## config.mk

```make
export PLATFORM = asap7
export DESIGN_NAME = fwd_hazard_unit
export DESIGN_NICKNAME = d
export VERILOG_FILES = /design/src/rtl/fwd_pkg.sv /design/src/rtl/lop_slot.sv /design/src/rtl/fwd_hazard_unit.sv
export SDC_FILE = /design/constraint.sdc
export NUM_CORES = 1
export LEC_CHECK = 0
export ABC_CLOCK_PERIOD_IN_PS = 379
export BUFFER_PORTS_ARGS = -buffer_cell BUFx2_ASAP7_75t_R
export CAP_MARGIN = 20
export CORE_ASPECT_RATIO = 0.6
export CORE_MARGIN = 0.5
export CORE_UTILIZATION = 35
export CORNER = TC
export DETAILED_ROUTE_END_ITERATION = 12
export RECOVER_POWER = 25
export SLEW_MARGIN = 20
export SYNTH_ARGS = -nofsm -noshare
export SYNTH_HDL_FRONTEND = slang
export SYNTH_SLANG_ARGS = --single-unit
```

## constraint.sdc

```tcl
# times in ps, capacitances in fF
create_clock -name clk -period 379 [get_ports clk]
set_clock_uncertainty 20 [all_clocks]
set_input_delay 75.8 -clock clk [delete_from_list [all_inputs] [get_ports clk]]
set_output_delay 75.8 -clock clk [all_outputs]
set_load 2 [all_outputs]
```

## src/rtl/fwd_pkg.sv

```systemverilog
// Shared encodings and parameter limits for the forwarding/hazard unit and its scoreboard.
package fwd_pkg;

  localparam logic [1:0] FW_RF  = 2'b00;
  localparam logic [1:0] FW_WB  = 2'b01;
  localparam logic [1:0] FW_MEM = 2'b10;
  localparam logic [1:0] FW_EX  = 2'b11;

  localparam int LOP_CNT_W     = 4;
  localparam int LOP_LAT_MIN   = 2;
  localparam int LOP_LAT_MAX   = 15;
  localparam int LOP_SLOTS_MIN = 1;
  localparam int LOP_SLOTS_MAX = 8;

  function automatic logic lop_lat_ok(input int lat);
    return (lat >= LOP_LAT_MIN) && (lat <= LOP_LAT_MAX);
  endfunction

  function automatic logic lop_slots_ok(input int slots);
    return (slots >= LOP_SLOTS_MIN) && (slots <= LOP_SLOTS_MAX);
  endfunction

endpackage

```

## src/rtl/lop_slot.sv

```systemverilog
// One scoreboard entry tracking an in-flight long-latency op from issue to write-back.
module lop_slot
  import fwd_pkg::*;
#(
  parameter int NB_ADDR = 5,
  parameter int LOP_LAT = 4
) (
  input  logic                 clk,
  input  logic                 i_rst,
  input  logic                 alloc,
  input  logic [NB_ADDR-1:0]   rd_in,
  input  logic                 halt,
  output logic                 valid,
  output logic [NB_ADDR-1:0]   rd,
  output logic [LOP_CNT_W-1:0] count,
  output logic                 wb
);

  // Loaded with LAT-1 so the slot is visible for LAT-1 cycles and the
  // write-back lands on issue + LAT-1.
  localparam logic [LOP_CNT_W-1:0] CNT_LOAD = LOP_CNT_W'(LOP_LAT - 1);

  logic                 valid_q, valid_d;
  logic [NB_ADDR-1:0]   rd_q, rd_d;
  logic [LOP_CNT_W-1:0] count_q, count_d;

  // next-state: allocate, count down, retire at count 1; freeze on halt
  always_comb begin
    valid_d = valid_q;
    rd_d    = rd_q;
    count_d = count_q;
    if (halt) begin
      valid_d = valid_q;
    end else if (alloc) begin
      valid_d = 1'b1;
      rd_d    = rd_in;
      count_d = CNT_LOAD;
    end else if (valid_q) begin
      if (count_q == LOP_CNT_W'(1)) begin
        valid_d = 1'b0;
        count_d = '0;
      end else begin
        count_d = count_q - LOP_CNT_W'(1);
      end
    end else begin
      count_d = '0;
    end
  end

  // slot state register
  always_ff @(posedge clk) begin
    if (i_rst) begin
      valid_q <= 1'b0;
      rd_q    <= '0;
      count_q <= '0;
    end else begin
      valid_q <= valid_d;
      rd_q    <= rd_d;
      count_q <= count_d;
    end
  end

  assign valid = valid_q;
  assign rd    = rd_q;
  assign count = count_q;
  assign wb    = valid_q && (count_q == LOP_CNT_W'(1)) && !halt;

endmodule

```

## src/rtl/fwd_hazard_unit.sv

```systemverilog
// ID-stage operand forwarding, load-use detection and long-op scoreboard driving the stall line.
module fwd_hazard_unit
  import fwd_pkg::*;
#(
  parameter int NB_ADDR   = 5,
  parameter int NB_FW     = 2,
  parameter int N_SRC     = 2,
  parameter int LOP_SLOTS = 2,
  parameter int LOP_LAT   = 4
) (
  input  logic                     clk,
  input  logic                     i_rst,
  input  logic                     i_halt,
  input  logic [N_SRC*NB_ADDR-1:0] i_src_addr,
  input  logic [N_SRC-1:0]         i_src_used,
  input  logic [NB_ADDR-1:0]       i_ex_rd,
  input  logic [NB_ADDR-1:0]       i_mem_rd,
  input  logic [NB_ADDR-1:0]       i_wb_rd,
  input  logic                     i_ex_wr,
  input  logic                     i_mem_wr,
  input  logic                     i_wb_wr,
  input  logic                     i_ex_load,
  input  logic                     i_lop_issue,
  input  logic [NB_ADDR-1:0]       i_lop_rd,
  output logic [N_SRC*NB_FW-1:0]   o_fw_sel,
  output logic                     o_stall,
  output logic                     o_lop_full,
  output logic                     o_lop_wb_valid,
  output logic [NB_ADDR-1:0]       o_lop_wb_rd
);

  if (!lop_lat_ok(LOP_LAT) || !lop_slots_ok(LOP_SLOTS)) begin : g_bad_param
    $error("fwd_hazard_unit: LOP_LAT or LOP_SLOTS out of range");
  end

  logic [NB_ADDR-1:0]   src_a      [N_SRC];
  logic [NB_ADDR-1:0]   slot_rd    [LOP_SLOTS];
  logic [LOP_CNT_W-1:0] slot_count [LOP_SLOTS];
  logic [LOP_SLOTS-1:0] slot_valid, slot_wb, slot_alloc;
  logic                 load_use, raw, waw, full, any_free, accept, found;
  logic [N_SRC*NB_FW-1:0] fw_sel;

  for (genvar k = 0; k < N_SRC; k++) begin : g_src
    assign src_a[k] = i_src_addr[k*NB_ADDR +: NB_ADDR];
  end

  // per-channel forward select, load-use and RAW-against-scoreboard detection
  always_comb begin
    fw_sel   = '0;
    load_use = 1'b0;
    raw      = 1'b0;
    for (int k = 0; k < N_SRC; k++) begin
      if (i_src_used[k] && (src_a[k] != '0)) begin
        if (i_ex_wr && !i_ex_load && (i_ex_rd == src_a[k])) begin
          fw_sel[k*NB_FW +: NB_FW] = NB_FW'(FW_EX);
        end else if (i_mem_wr && (i_mem_rd == src_a[k])) begin
          fw_sel[k*NB_FW +: NB_FW] = NB_FW'(FW_MEM);
        end else if (i_wb_wr && (i_wb_rd == src_a[k])) begin
          fw_sel[k*NB_FW +: NB_FW] = NB_FW'(FW_WB);
        end else begin
          fw_sel[k*NB_FW +: NB_FW] = NB_FW'(FW_RF);
        end
        if (i_ex_wr && i_ex_load && (i_ex_rd == src_a[k])) begin
          load_use = 1'b1;
        end else begin
          load_use = load_use;
        end
        for (int s = 0; s < LOP_SLOTS; s++) begin
          if (slot_valid[s] && (slot_rd[s] == src_a[k])) begin
            raw = 1'b1;
          end else begin
            raw = raw;
          end
        end
      end else begin
        fw_sel[k*NB_FW +: NB_FW] = NB_FW'(FW_RF);
      end
    end
  end

  // scoreboard issue control: WAW, full, lowest-free allocation, write-back pick
  always_comb begin
    waw            = 1'b0;
    any_free       = 1'b0;
    found          = 1'b0;
    slot_alloc     = '0;
    o_lop_wb_valid = 1'b0;
    o_lop_wb_rd    = '0;
    for (int s = 0; s < LOP_SLOTS; s++) begin
      // a slot is reusable only once both its valid bit and counter agree it is idle
      if (!slot_valid[s] && (slot_count[s] == '0)) begin
        any_free = 1'b1;
      end else begin
        any_free = any_free;
      end
      if (i_lop_issue && (i_lop_rd != '0) && slot_valid[s] && (slot_rd[s] == i_lop_rd)) begin
        waw = 1'b1;
      end else begin
        waw = waw;
      end
    end
    full   = i_lop_issue && !any_free;
    accept = i_lop_issue && !(load_use || raw || waw || full) && !i_halt;
    for (int s = 0; s < LOP_SLOTS; s++) begin
      if (accept && !found && !slot_valid[s] && (slot_count[s] == '0)) begin
        slot_alloc[s] = 1'b1;
        found         = 1'b1;
      end else begin
        slot_alloc[s] = 1'b0;
      end
    end
    for (int s = LOP_SLOTS - 1; s >= 0; s--) begin
      if (slot_wb[s]) begin
        o_lop_wb_valid = 1'b1;
        o_lop_wb_rd    = slot_rd[s];
      end else begin
        o_lop_wb_valid = o_lop_wb_valid;
      end
    end
  end

  for (genvar s = 0; s < LOP_SLOTS; s++) begin : g_slot
    lop_slot #(
      .NB_ADDR (NB_ADDR),
      .LOP_LAT (LOP_LAT)
    ) u_slot (
      .clk   (clk),
      .i_rst (i_rst),
      .alloc (slot_alloc[s]),
      .rd_in (i_lop_rd),
      .halt  (i_halt),
      .valid (slot_valid[s]),
      .rd    (slot_rd[s]),
      .count (slot_count[s]),
      .wb    (slot_wb[s])
    );
  end

  assign o_fw_sel   = fw_sel;
  assign o_lop_full = full;
  assign o_stall    = load_use || raw || waw || full;

endmodule
```

## After elaboration in Yosys (flattened, before gate mapping)

Index checks and enable logic that the tools add are counted.
Widths: inputs -> output; s select.

| word-level totals | value |
|---|---|
| register bits after elaboration | 20 |
| bits in latches | 0 |
| RAM bits | 0 |
| bits in read-only memories | 0 |
| input bits | 40 |
| output and inout port bits | 12 |
| memories kept | 0 |

| operators by class | value |
|---|---|
| $add $sub $neg | 2 |
| multiply operators | 0 |
| divide/modulo/power cells | 0 |
| order comparisons | 0 |
| eq/ne operators | 14 |
| shifts and indexed selects | 0 |
| multiplexer cells | 40 |
| bitwise logic cells | 1 |
| reduce and logical (&&, ||, !) cells | 52 |

Operator list:

| cell | count |
|---|---|
| $eq 5x5->1 | 12 |
| $logic_and 1x1->1 | 35 |
| $mux 1 | 26 |
| $mux 4 | 6 |
| $reduce_bool 5->1 | 3 |
| $mux 2 | 6 |
| $mux 5 | 2 |
| $eq 4x1->1 const B | 2 |
| $logic_not 4->1 | 2 |
| $sub 4x1->4 const B | 2 |
| $logic_not 1->1 | 7 |
| $reduce_and 2->1 | 2 |
| $logic_or 1x1->1 | 3 |
| $not 1->1 | 1 |

## Logic depth before layout (Yosys ltp)

Gate-level depths: netlist (run 1).

| depth | value |
|---|---|
| depth after elaboration | 23 |
| mapped depth | 8 |

## Modules after synthesis

Synthesis (run 1) repeated with hierarchy kept, for this count alone.

| unflattened totals | value |
|---|---|
| cell total of the unflattened synthesis | 254 |
| area, all modules | 32.761 um2 |

Modules (own cells, without submodules):

| module | times used | cells an instance | area each (um2) | seq. area each (um2) |
|---|---|---|---|---|
| fwd_hazard_unit | 1 | 142 | 17.452 | 0.000 |
| lop_slot | 2 | 56 | 7.654 | 2.916 |

## Worst setup path after synthesis (run 1)

OpenSTA, ideal clock, no wires.

| path | value |
|---|---|
| kind | input-to-output |
| from | input port i_src_addr[6] |
| to | output port o_stall |
| data arrival time | 291.5 ps |
| data required time | 283.2 ps |
| setup slack | -8.3 ps |
| stages | 7 |
| buffers on the path | 2 |
| path through | BUFx4f -> OR4x1 -> OA21x2 -> AO22x1 -> AO33x2 -> BUFx6f -> OR2x4 |

| between the ends | value |
|---|---|
| cells in the longest elaborated chain, start to end | 8 |
| elaborated cells on any way between the ends | 16 |
| those cells by class | 3 x eq/ne; 5 x mux; 8 x reduce/logical |

Ends and longest elaborated chain:

| what | line | text |
|---|---|---|
| start: declaration | fwd_hazard_unit.sv:14 | `input logic [N_SRC*NB_ADDR-1:0] i_src_addr,` |
| $eq 5x5->1 | fwd_hazard_unit.sv:69 | `if (slot_valid[s] && (slot_rd[s] == src_a[k])) begin` |
| $logic_and 1x1->1 | fwd_hazard_unit.sv:69 |  |
| $mux 1 (2 in a row) | fwd_hazard_unit.sv:69 |  |
| $mux 1 | fwd_hazard_unit.sv:53 | `if (i_src_used[k] && (src_a[k] != '0)) begin` |
| $logic_or 1x1->1 (*) (3 in a row) | fwd_hazard_unit.sv:141 | `assign o_stall = load_use \|\| raw \|\| waw \|\| full;` |
| end: declaration | fwd_hazard_unit.sv:26 | `output logic o_stall,` |

Every way passes the cells marked *; elsewhere a longest branch is shown, timed or not.

## Worst setup path in the final report (run 1)

| path | value |
|---|---|
| from | register g_slot[0].u_slot.rd_q[0] |
| to | output port o_stall |

| between the ends | value |
|---|---|
| cells in the longest elaborated chain, start to end | 11 |
| elaborated cells on any way between the ends | 17 |
| those cells by class | 3 x eq/ne; 8 x mux; 6 x reduce/logical |

Ends and longest elaborated chain:

| what | line | text |
|---|---|---|
| start: declaration | lop_slot.sv:24 | `logic [NB_ADDR-1:0] rd_q, rd_d;` |
| start signal: assignment | lop_slot.sv:58 | `rd_q <= rd_d;` |
| $eq 5x5->1 | fwd_hazard_unit.sv:69 |  |
| $logic_and 1x1->1 | fwd_hazard_unit.sv:69 |  |
| $mux 1 (2 in a row) | fwd_hazard_unit.sv:69 |  |
| $mux 1 | fwd_hazard_unit.sv:53 |  |
| $mux 1 (2 in a row) | fwd_hazard_unit.sv:69 |  |
| $mux 1 | fwd_hazard_unit.sv:53 |  |
| $logic_or 1x1->1 | fwd_hazard_unit.sv:141 |  |
| $logic_or 1x1->1 (*) (2 in a row) | fwd_hazard_unit.sv:141 |  |

Marks and branches as above.

==> results of run 1 <==
logic make-up (layout without fill, tap and decap cells):
logic type | after synthesis | after routing
flops | 20 | 20
buf+inv | 44 | 120
simple gates | 71 | 71
xor+xnor | 52 | 52
compound gates | 65 | 65
power groups by stage:
stage	Clock, mW	Sequential [mW]	Combinational (mW)
floorplan	0	0.0826	0.0863
global placement	0	0.0856	0.108
detailed placement	0	0.0856	0.108
CTS	0.0404	0.0826	0.113
global route	0.0425	0.0830	0.121
finish	0.0400	0.0823	0.117
cell usage after synthesis:
master,n
XNOR2x2_ASAP7_75t_R,33
INVx1_ASAP7_75t_R,24
OA21x2_ASAP7_75t_R,22
DFFHQNx1_ASAP7_75t_R,20
XOR2x2_ASAP7_75t_R,19
AND2x2_ASAP7_75t_R,17
AO21x1_ASAP7_75t_R,14
AND4x1_ASAP7_75t_R,11
NOR2x1_ASAP7_75t_R,11
BUFx2_ASAP7_75t_R,9
OR4x1_ASAP7_75t_R,9
OAI22x1_ASAP7_75t_R,8
AND3x1_ASAP7_75t_R,7
BUFx6f_ASAP7_75t_R,6
OA211x2_ASAP7_75t_R,6
AO22x1_ASAP7_75t_R,4
BUFx3_ASAP7_75t_R,4
NAND2x1_ASAP7_75t_R,4
AND5x1_ASAP7_75t_R,3
AO21x2_ASAP7_75t_R,2
AO221x1_ASAP7_75t_R,2
AO32x1_ASAP7_75t_R,2
AO33x2_ASAP7_75t_R,2
NAND3x1_ASAP7_75t_R,2
OR3x1_ASAP7_75t_R,2
OR5x1_ASAP7_75t_R,2
AOI22x1_ASAP7_75t_R,1
BUFx4f_ASAP7_75t_R,1
NOR2x2_ASAP7_75t_R,1
NOR3x2_ASAP7_75t_R,1
OA222x2_ASAP7_75t_R,1
OAI21x1_ASAP7_75t_R,1
OR2x4_ASAP7_75t_R,1
sequential cells by signal, indices dropped and copies added, names as in the netlist:
register and count:
g_slot.u_slot.rd 10, g_slot.u_slot.count 8, g_slot.u_slot.valid 2
critical path, stage by stage (launching register included):
cell and delay [ps]:
DFFHQNx2_ASAP7_75t_R 75, XOR2x2_ASAP7_75t_R 33, OA211x2_ASAP7_75t_R 35, AO22x2_ASAP7_75t_R 27, AO221x1_ASAP7_75t_R 36, OR2x6_ASAP7_75t_R 29, BUFx6f_ASAP7_75t_R 17
stage by stage:
step                      cell area (sq um)  hold slack (ps)  power [mW]  TNS [ps]  cells
after floorplan                        31.7             55.4       0.169         0    252
after global placement                 37.6             58.3       0.193     -1.31    366
after detailed placement               37.6             58.3       0.193     -3.39    366
after CTS                              39.0             38.1       0.236     -22.4    376
after global routing                   39.7             38.3       0.246     -51.7    382
final                                  39.7             38.0       0.239     -22.1    382
timing repair:
item                                    in CTS  in global routing
pin swaps                                    9                  4
resized for setup                           14                  9
endpoints found under the setup margin       8                  7
setup buffers                                6                  6
layout make-up:
type	count	area (sq um)	share of cell area (%)
inverters	24	1.05	2.65
clock buffers	4	0.423	1.07
flip-flops and latches	20	5.90	14.9
well taps	54	1.57	3.97
repair buffers	92	7.71	19.4
multi-input cells	188	23.0	58.0
per-layer routing:
layer / vias to the layer above / wire length, um
M1: 1030 / -
M2: 1415 / 380
M3: 178 / 298
M4: 33 / 79
M5: 0 / 18
M6: 0 / 0
M7: - / 0
path summary, 6_finish.rpt:
| path | from | endpoint | slack [ps] |
|---|---|---|---|
| worst min register to register | g_slot[1].u_slot.count[3]$_SDFFE_PP0N_ | g_slot[1].u_slot.count[3]$_SDFFE_PP0N_ | 60 |
| worst max register to register | g_slot[1].u_slot.rd[3]$_SDFFE_PP0P_ | g_slot[0].u_slot.rd[2]$_SDFFE_PP0P_ | 37 |
| worst max-delay path | g_slot[0].u_slot.rd[0]$_SDFFE_PP0P_ | o_stall | -22 |
| worst min-delay path | i_rst | g_slot[1].u_slot.rd[3]$_SDFFE_PP0P_ | 38 |
==> key figures, run 1 <==
Placement
  – PortBufs: 51
  – Place WS: -3.12 ps
  – Post-detail-place hpwl: 631 um
  – Final weighted congestion in routability-driven placement: 0.539

Global routing
  – Number of global-route vias before repair: 2403
  – Maximum number of pins on one net before global-route repair: 21
  – Global routing usage on M3: 13.3%
  – Overall overflow remaining after global route: 0
  – Overall Global Routing Usage: 8.77%
  – M2 track demand over resource: 24.4%
  – Global-route track usage on M4: 3.32%
  – Global-route wire length before repair: 1.19 mm
  – Most utilized layer in the global route result: M2

Min path
  – Instance count along the most critical hold path: 3
  – Hold crit path type: input port to flip-flop

Clocking
  – Clk Tree Root Cell: BUFx4_ASAP7_75t_R
  – Clock slew at reported path FFs: 23 ps
  – H-tree depth: 1
  – Worst skew pair latency: 53 ps
  – Clock tree sinks: 20
  – CTS tree: built
  – Clock tree buffer depth: 2
  – Number of buffers created by CTS: 3
  – Hold Buf Count CTS: 0

Routing
  – Number of detailed-routing iterations run before antenna repair: 2
  – Per-cell routed wire length: 2.03 um
  – DRC: 0
  – Starting DRT DRC Count: 39
  – Routed via count: 2656
  – Via density: 6.95
  – Antenna viol nets, final: 0
  – Wire length after detailed routing: 777 um

Critical path
  – Max FO, Critical Path: 4
  – CP required: 283 ps
  – Worst Reg2Reg Path Length in Cells: 7
  – Arrival @ worst endpoint: 305 ps
  – Critical Path End Type: output pin
  – Critical path start-end classification: flip-flop to output pin
  – Critical path launch point type: flip-flop

STA
  – Max_slew headroom: 59.6%
  – RSZ-0062 raised after global routing: yes
  – Tmin final: 401 ps
  – Number of failing setup endpoints in the final timing report: 1
  – Share of the clock period used by the worst path after layout: 106%
  – Fmax achieved: 2.49 GHz
  – Final worst setup slack: -22.1 ps
  – Pins over their slew limit: 0
  – Transition time at the pin with the least slew margin: 129 ps
  – Final hold violation count: 0

Floorplanning
  – Starting utilization of the core area: 35.5%
  – Site Rows: 27
  – Number of primary I/O pins: 52
  – Area of the placeable core: 89.0 sq um
  – Die Span Y: 8.36 um
  – Die footprint: 111 sq um
  – Die width: 13.3 um

Yosys
  – Cell Area, Synth: 31.6 sq um
  – Syn Inst Count: 252
  – Synth Warn #: 1
  – Net Count, Synth: 292
  – Mean instance size in the synthesized netlist: 0.125 sq um
  – Post-synthesis cell type with the largest combined area: DFFHQNx1_ASAP7_75t_R
  – Distinct cell type count of the synthesized netlist: 33
  – Largest family of logic cells by synthesized area: XOR/XNOR gates
  – Xor and xnor fraction of the mapped netlist area: 26.4%
  – Flip-flop and latch count after synthesis: 20
  – Post-synthesis share of cell area spent on and, or, nand and nor gates: 22.4%
  – Share of Yosys cell area claimed by the top area cell type: 18.4%
  – Adder-cell area share of the yosys netlist: 0%
  – Post-synthesis compound-gate area fraction: 23.1%
  – Sequential fraction of the synthesis area: 18.4%
  – Cells taking the most area after synthesis: DFFHQNx1_ASAP7_75t_R 18%, XNOR2x2_ASAP7_75t_R 17%, XOR2x2_ASAP7_75t_R 9.6%

Power
  – Switch Pwr: 0.0760 mW
  – Power per unit of standard cell area: 6030 nW/um^2
  – Clock Power Share: 16.7%
  – Maximum VDD drop: 1.51 mV
  – Sw frac: 31.8%
  – Leakage power figure: 37.5 nW
  – Internal power: 0.163 mW
  – Fraction of power consumed by sequential logic: 34.4%
  – Power share of the combinational group: 48.9%

Layout
  – Most common cell after layout, fill and taps aside: BUFx3_ASAP7_75t_R
  – Number of inserted filler cells in the final layout: 436
  – Proportion of layout cells with a drive suffix above 1: 63.7%
  – Post-layout util: 44.6%
  – Area added between synthesis and finish: 25.4%
  – Top library cells by usage in the layout, fill and taps aside: 44 x BUFx3_ASAP7_75t_R, 43 x BUFx2_ASAP7_75t_R, 33 x XNOR2x2_ASAP7_75t_R, 24 x INVx1_ASAP7_75t_R, 22 x OA21x2_ASAP7_75t_R
  – ANT cells: 0
  – Post-layout nets: 369

Run
  – Max_cap viols: 0

Outcome
  – Failing checks: negative setup slack
  – Result of the run: finished, violations left
Power figures use the tool's default switching activity.
==> inputs of run 2 (changes only) <==
Settings changed: ABC_CLOCK_PERIOD_IN_PS 379 to 400, CORE_MARGIN 0.5 to 2.
Clock period 379 ps to 400 ps, I/O delays scaled along.
==> run 2 against run 1 <==
Effect of this change:
- the flow still finishes with violations (negative setup slack)
- sequential power decreased by 3.3%
- wire length rose by 11%
- flip-flop and latch count unchanged
- die area grew 67%
- design area is 4.0% lower
- via count is 3.4% lower
- largest cell class unchanged
- global-route usage shrank 3.1 points
- power is 9.1% lower
- clock power is 19% lower
- highest routed layer unchanged
- critical path depth is the same
- non-clock buffer count is 11 lower
- register-to-register slack improved by 17 ps
==> key figures, run 2 (same netlist as run 1, synthesis figures left out) <==
Power
  – Switch Pwr: 0.0701 mW (-7.7%)
  – Fraction of power consumed by sequential logic: 36.6% (+2.2 points)
  – Power per unit of standard cell area: 5710 nW/um^2 (-5.3%)
  – Sw frac: 32.2% (+0.47 points)
  – Clock Power Share: 14.9% (-1.8 points)
  – Power share of the combinational group: 48.5% (-0.4 points)
  – Maximum VDD drop: 1.52 mV (+0.59%)
  – Internal power: 0.147 mW (-9.7%)
  – Leakage power figure: 35.4 nW (-5.5%)

Global routing
  – Global-route wire length before repair: 1.28 mm (+7.3%)
  – Maximum number of pins on one net before global-route repair: 21 (unchanged)
  – Overall Global Routing Usage: 5.64% (-3.1 points)
  – Overall overflow remaining after global route: 0 (unchanged)
  – Number of global-route vias before repair: 2346 (-2.4%)

Routing
  – Antenna viol nets, final: 0 (unchanged)
  – Starting DRT DRC Count: 57 (+46%)
  – Routed via count: 2565 (-3.4%)
  – Number of detailed-routing iterations run before antenna repair: 4 (+2)
  – Wire length after detailed routing: 861 um (+11%)
  – Highest metal layer used by the detailed router: M5
  – DRC: 0 (unchanged)
  – Via density: 6.97 (+0.25%)
  – Per-cell routed wire length: 2.34 um (+15%)
  – Routed M4 length: 92 um (+16%)
  – Routed M2 length: 347 um (-8.7%)
  – M3 wire len: 360 um (+21%)

Placement
  – Post-detail-place hpwl: 707 um (+12%)
  – Final weighted congestion in routability-driven placement: 0.588 (+9.1%)
  – Placed cell count: 353 (-3.6%)
  – Instance area after placement: 36.5 sq um (-3.0%)
  – PortBufs: 51 (unchanged)

Layout
  – ANT cells: 0 (unchanged)
  – Final instance area: 38.1 sq um (-4.0%)
  – Top library cells by usage in the layout, fill and taps aside: 50 x BUFx2_ASAP7_75t_R, 33 x XNOR2x2_ASAP7_75t_R, 29 x BUFx3_ASAP7_75t_R, 23 x INVx1_ASAP7_75t_R, 22 x OA21x2_ASAP7_75t_R
  – Proportion of layout cells with a drive suffix above 1: 63.3% (-0.43 points)
  – Post-layout nets: 358 (-3.0%)
  – Most common cell after layout, fill and taps aside: BUFx2_ASAP7_75t_R
  – Final non-filler cell total: 368 (-3.7%)
  – Number of flip-flops under the largest register name: 10 (unchanged)
  – Area added between synthesis and finish: 20.5%

Critical path
  – Critical Path End Type: output pin
  – Arrival @ worst endpoint: 308 ps (+2 ps)
  – Worst path cell trace: XNOR2x2 -> OR5x1 -> OAI22x1 -> AO33x2 -> OR2x6 -> BUFx6f
  – Max FO, Critical Path: 5 (+1)
  – Critical path start-end classification: flip-flop to output pin
  – Critical path launch point type: flip-flop
  – Critical path's top delay family: flip-flops
  – Delay contributed by the slowest stage of the critical path: 74 ps (about the same)
  – Number of buffer and inverter stages on the critical path: 1 (unchanged)
  – Crit path max-delay cell type: DFFHQNx2_ASAP7_75t_R
  – CP required: 300 ps (+17 ps)

Outcome
  – Result of the run: finished, violations left
  – Failing checks: negative setup slack

Clocking
  – Clk Tree Root Cell: BUFx4_ASAP7_75t_R
  – H-tree depth: 1 (unchanged)
  – Clock slew at reported path FFs: 22 ps (about the same)
  – Clock tree sinks: 20 (unchanged)
  – Number of buffers created by CTS: 3 (unchanged)
  – Clock tree buffer depth: 2 (unchanged)
  – CTS tree: built
  – Hold Buf Count CTS: 0 (unchanged)
  – Worst skew pair latency: 53 ps (about the same)

Run
  – Max_cap viols: 0 (unchanged)

STA
  – Fmax achieved: 2.45 GHz
  – Transition time at the pin with the least slew margin: 136 ps (+6.39 ps)
  – Pins over their slew limit: 0 (unchanged)
  – Share of the clock period used by the worst path after layout: 102%
  – Tmin final: 408 ps
  – Number of failing setup endpoints in the final timing report: 1 (unchanged)
  – Max_slew headroom: 57.6% (-2.0 points)
  – Final hold violation count: 0 (unchanged)
  – RSZ-0062 raised after global routing: yes
  – Final worst setup slack: -7.57 ps (+14.5 ps)

Floorplanning
  – Number of primary I/O pins: 52 (unchanged)
  – Die footprint: 185 sq um (+67%)
  – Die Span Y: 11.4 um (+36%)
  – Starting utilization of the core area: 36.9% (+1.4 points)
  – Die width: 16.3 um (+23%)
  – Area of the placeable core: 85.7 sq um (-3.7%)
  – Site Rows: 26 (-3.7%)

Min path
  – Hold crit path type: input port to flip-flop
## run 2: cell types whose count changed in the layout (fill, tap and decap cells not counted), sizes merged
| cell | previous run | this run |
|---|---|---|
| BUF | 96 | 84 |
## run 2: through the flow
| step | hold WS [ps] | TNS [ps] | utilization [%] | total power [mW] | worst slack [ps] |
|---|---|---|---|---|---|
| after CTS | 42.7 | -8.99 | 44.4 | 0.218 | -8.99 |
| final | 43.1 | -7.57 | 44.5 | 0.218 | -7.57 |
| after global placement | 59.5 | 0 | 42.6 | 0.178 | 5.23 |
| after detailed placement | 59.2 | 0 | 42.6 | 0.178 | 2.31 |
| after floorplan | 55.4 | 0 | - | 0.160 | 4.25 |
| after global routing | 43.3 | -13.2 | 44.5 | 0.225 | -13.2 |
## run 2: worst register-to-register path, stage by stage (launching register included)
cell and delay (ps):
DFFHQNx2_ASAP7_75t_R 74, XNOR2x2_ASAP7_75t_R 41, OR5x1_ASAP7_75t_R 49, OAI22x1_ASAP7_75t_R 17
AO33x2_ASAP7_75t_R 35, BUFx3_ASAP7_75t_R 32, NOR2x1_ASAP7_75t_R 39, AO21x2_ASAP7_75t_R 36
## run 2: power groups by stage
stage          logic (mW)  clock network [mW]  registers (mW)
4_1_cts             0.105              0.0329          0.0796
5_1_grt             0.110              0.0346          0.0803
3_5_place_dp       0.0945                   0          0.0836
2_1_floorplan      0.0814                   0          0.0782
3_3_place_gp       0.0942                   0          0.0837
6_report            0.105              0.0325          0.0796
## run 2: final cells by class
cell class / instances / area [sq um]
sequential: 20 / 5.96
fill: 480 / 47.6
tap: 52 / 1.52
inverter: 24 / 1.06
clock buffer: 3 / 0.306
timing repair buffer: 81 / 6.47
multi-input combinational: 188 / 22.8
## run 2: final timing paths
| kind | slack [ps] | depth (start not counted) | end | from |
|---|---|---|---|---|
| min reg2reg | 60 | 2 | g_slot[1].u_slot.count[3]$_SDFFE_PP0N_ | g_slot[1].u_slot.count[3]$_SDFFE_PP0N_ |
| max | -8 | 6 | o_stall | g_slot[1].u_slot.rd[2]$_SDFFE_PP0P_ |
| min | 43 | 3 | g_slot[1].u_slot.rd[3]$_SDFFE_PP0P_ | i_rst |
| max reg2reg | 54 | 7 | g_slot[0].u_slot.rd[2]$_SDFFE_PP0P_ | g_slot[1].u_slot.rd[2]$_SDFFE_PP0P_ |
## run 2: routing by layer
layer  up-vias  global-route usage (%)
M1        1007                       -
M2        1346                    13.7
M3         164                    9.46
M4          48                    2.12
M5           0                    2.29
M6           0                       0
M7           -                       0
## run 2: timing repair
item                                    in CTS  in global routing
setup buffers                               11                  1
pin swaps                                    7                  3
resized for setup                           13                  3
hold endpoints to repair                     0                  0
endpoints found under the setup margin       1                  6
==> inputs of run 3 (changes only) <==
Settings changed: CAP_MARGIN 20 to default, CORE_ASPECT_RATIO 0.6 to default.
==> run 3 against run 2 <==
Effect of this change:
- the flow still finishes with violations (negative setup slack)
- sequential share of layout area shrank 0.27 points
- worst setup slack gained 5.0 ps
- via count decreased by 0.12%
- critical path type unchanged
- sequential power hardly changed
- worst hold slack gained 1.9 ps
- global-route usage shrank 0.42 points
- core utilization up 0.10 points
- cell count rose by 5.4%
- largest cell class unchanged
- design area increased by 1.5%
- first-iteration DRC count fell by 56%
- clock power fell by 20%
==> key figures, run 3 (same netlist as run 1, synthesis figures left out) <==
Outcome
  – Result of the run: finished, violations left
  – Failing checks: negative setup slack

Clocking
  – Clock tree sinks: 20 (unchanged)
  – CTS tree: built
  – Clock slew at reported path FFs: 35 ps (+13 ps)
  – Hold Buf Count CTS: 0 (unchanged)
  – Number of buffers created by CTS: 3 (unchanged)
  – Clk Tree Root Cell: BUFx2_ASAP7_75t_R
  – Clock tree buffer depth: 2 (unchanged)
  – Worst skew pair latency: 48 ps (-5 ps)
  – H-tree depth: 1 (unchanged)

Routing
  – DRC: 0 (unchanged)
  – Via density: 6.60 (-5.3%)
  – Routed via count: 2562 (-0.12%)
  – Wire length after detailed routing: 783 um (-9.1%)
  – Per-cell routed wire length: 2.02 um (-14%)
  – Antenna viol nets, final: 0 (unchanged)
  – Starting DRT DRC Count: 25 (-56%)
  – Number of detailed-routing iterations run before antenna repair: 4 (unchanged)

Layout
  – Post-layout nets: 362 (+1.1%)
  – Final instance area: 38.7 sq um (+1.5%)
  – Number of flip-flops under the largest register name: 10 (unchanged)
  – Top library cells by usage in the layout, fill and taps aside: 54 x BUFx2_ASAP7_75t_R, 33 x XNOR2x2_ASAP7_75t_R, 33 x BUFx3_ASAP7_75t_R, 23 x INVx1_ASAP7_75t_R, 22 x OA21x2_ASAP7_75t_R
  – Most common cell after layout, fill and taps aside: BUFx2_ASAP7_75t_R
  – Area added between synthesis and finish: 22.3%
  – Proportion of layout cells with a drive suffix above 1: 63.4% (+0.15 points)
  – ANT cells: 0 (unchanged)

Global routing
  – Global-route wire length before repair: 1.23 mm (-3.9%)
  – M2 track demand over resource: 10.4% (-3.3 points)
  – Overall overflow remaining after global route: 0 (unchanged)
  – Overall Global Routing Usage: 5.22% (-0.42 points)
  – Most utilized layer in the global route result: M3
  – Global routing usage on M3: 11.4% (+1.9 points)
  – Global-route track usage on M4: 1.44% (-0.68 points)
  – Number of global-route vias before repair: 2504 (+6.7%)
  – Maximum number of pins on one net before global-route repair: 21 (unchanged)

Power
  – Power per unit of standard cell area: 5460 nW/um^2 (-4.4%)
  – Maximum VDD drop: 1.18 mV (-22%)
  – Tot Pwr: 0.211 mW (-3.0%)
  – Leakage power figure: 35.3 nW (-0.22%)

Critical path
  – Max FO, Critical Path: 5 (unchanged)
  – Worst path cell trace: XOR2x2 -> AND4x1 -> AO32x1 -> AO221x1 -> OR2x6 -> BUFx6f
  – Arrival @ worst endpoint: 303 ps (-5 ps)
  – Delay contributed by the slowest stage of the critical path: 79 ps (+4 ps)
  – Critical path start-end classification: flip-flop to output pin
  – Crit path max-delay cell type: DFFHQNx1_ASAP7_75t_R
  – CP required: 300 ps (about the same)
  – Critical Path End Type: output pin
  – Critical path launch point type: flip-flop

Run
  – Max_cap viols: 0 (unchanged)

STA
  – Share of the clock period used by the worst path after layout: 101% (-1.3 points)
  – Number of failing setup endpoints in the final timing report: 1 (unchanged)
  – Tmin final: 403 ps (-5.05 ps)
  – Final worst setup slack: -2.52 ps (+5.05 ps)
  – Final-layout setup total negative slack: -2.52 ps (+5.05 ps)
  – RSZ-0062 raised after global routing: yes
  – Final hold violation count: 0 (unchanged)
  – Max_slew headroom: 58.3% (+0.72 points)
  – Fmax achieved: 2.48 GHz (+1.3%)
  – Transition time at the pin with the least slew margin: 133 ps (-2.29 ps)
  – Worst Hold Margin: 45.0 ps (+1.91 ps)
  – Pins over their slew limit: 0 (unchanged)

Placement
  – Post-detail-place hpwl: 654 um (-7.5%)
  – Final weighted congestion in routability-driven placement: 0.557 (-5.3%)
  – PortBufs: 51 (unchanged)
  – Place WS: -1.01 ps (-3.32 ps)
  – Instance area after placement: 37.2 sq um (+1.8%)

Floorplanning
  – Site Rows: 34 (+31%)
  – Die Span Y: 13.5 um (+19%)
  – Area of the placeable core: 86.8 sq um (+1.3%)
  – Die footprint: 182 sq um (-1.4%)
  – Die width: 13.5 um (-17%)
  – Number of primary I/O pins: 52 (unchanged)
  – Starting utilization of the core area: 36.5% (-0.46 points)

Min path
  – Hold crit path type: input port to flip-flop
[run 3: worst max-delay path, delay by kind of cell (launching register included)]
kind | cells | cell delay [ps]
AOI/OAI and AO/OA | 2 | 61
xor gates and xnor gates | 1 | 45
buffers and inverters | 1 | 15
DFF | 1 | 79
and+or+nand+nor | 2 | 55
[run 3: cell type report]
cell class,instances,area [sq um]
clock buffers,3,0.219
fillers,464,48.1
inverters,24,1.06
multi-input cells,188,22.7
flip-flops and latches,20,5.95
well taps,68,1.98
repair buffers,85,6.75
[run 3: path summary, 6_finish.rpt]
| path | start | end | slack (ps) | cells after the start |
|---|---|---|---|---|
| setup / recovery | g_slot[0].u_slot.rd[2]$_SDFFE_PP0P_ | o_stall | -3 | 6 |
| hold / removal | i_rst | g_slot[1].u_slot.rd[2]$_SDFFE_PP0P_ | 45 | 3 |
| setup reg to reg | g_slot[1].u_slot.rd[2]$_SDFFE_PP0P_ | g_slot[1].u_slot.valid$_SDFFE_PP0N_ | 50 | 7 |
| hold reg to reg | g_slot[1].u_slot.count[3]$_SDFFE_PP0N_ | g_slot[1].u_slot.count[3]$_SDFFE_PP0N_ | 59 | 2 |
[run 3: layer usage]
metal,vias up,wire (um)
M7,-,0
M6,0,0
M5,0,45
M4,41,53
M3,139,399
M2,1366,283
M1,1016,-
[run 3: metrics by stage]
step	std cells	util, %
floorplan	252	-
global placement	372	42.8
detailed placement	372	42.8
CTS	387	44.6
global route	388	44.6
finish	388	44.6
[run 3: repair_timing]
item,CTS,global route
setup endpoints to repair,1,6
resized for setup,13,2
pin swaps,7,1
gates cloned,0,0
setup buffers,12,1
[run 3: where the power goes]
part	internal, mW	switching, mW	leakage [nW]	total (mW)
registers	0.0700	0.00973	4.87	0.0797
clock network	0.00786	0.0181	0.205	0.0259
logic	0.0648	0.0406	30.2	0.105
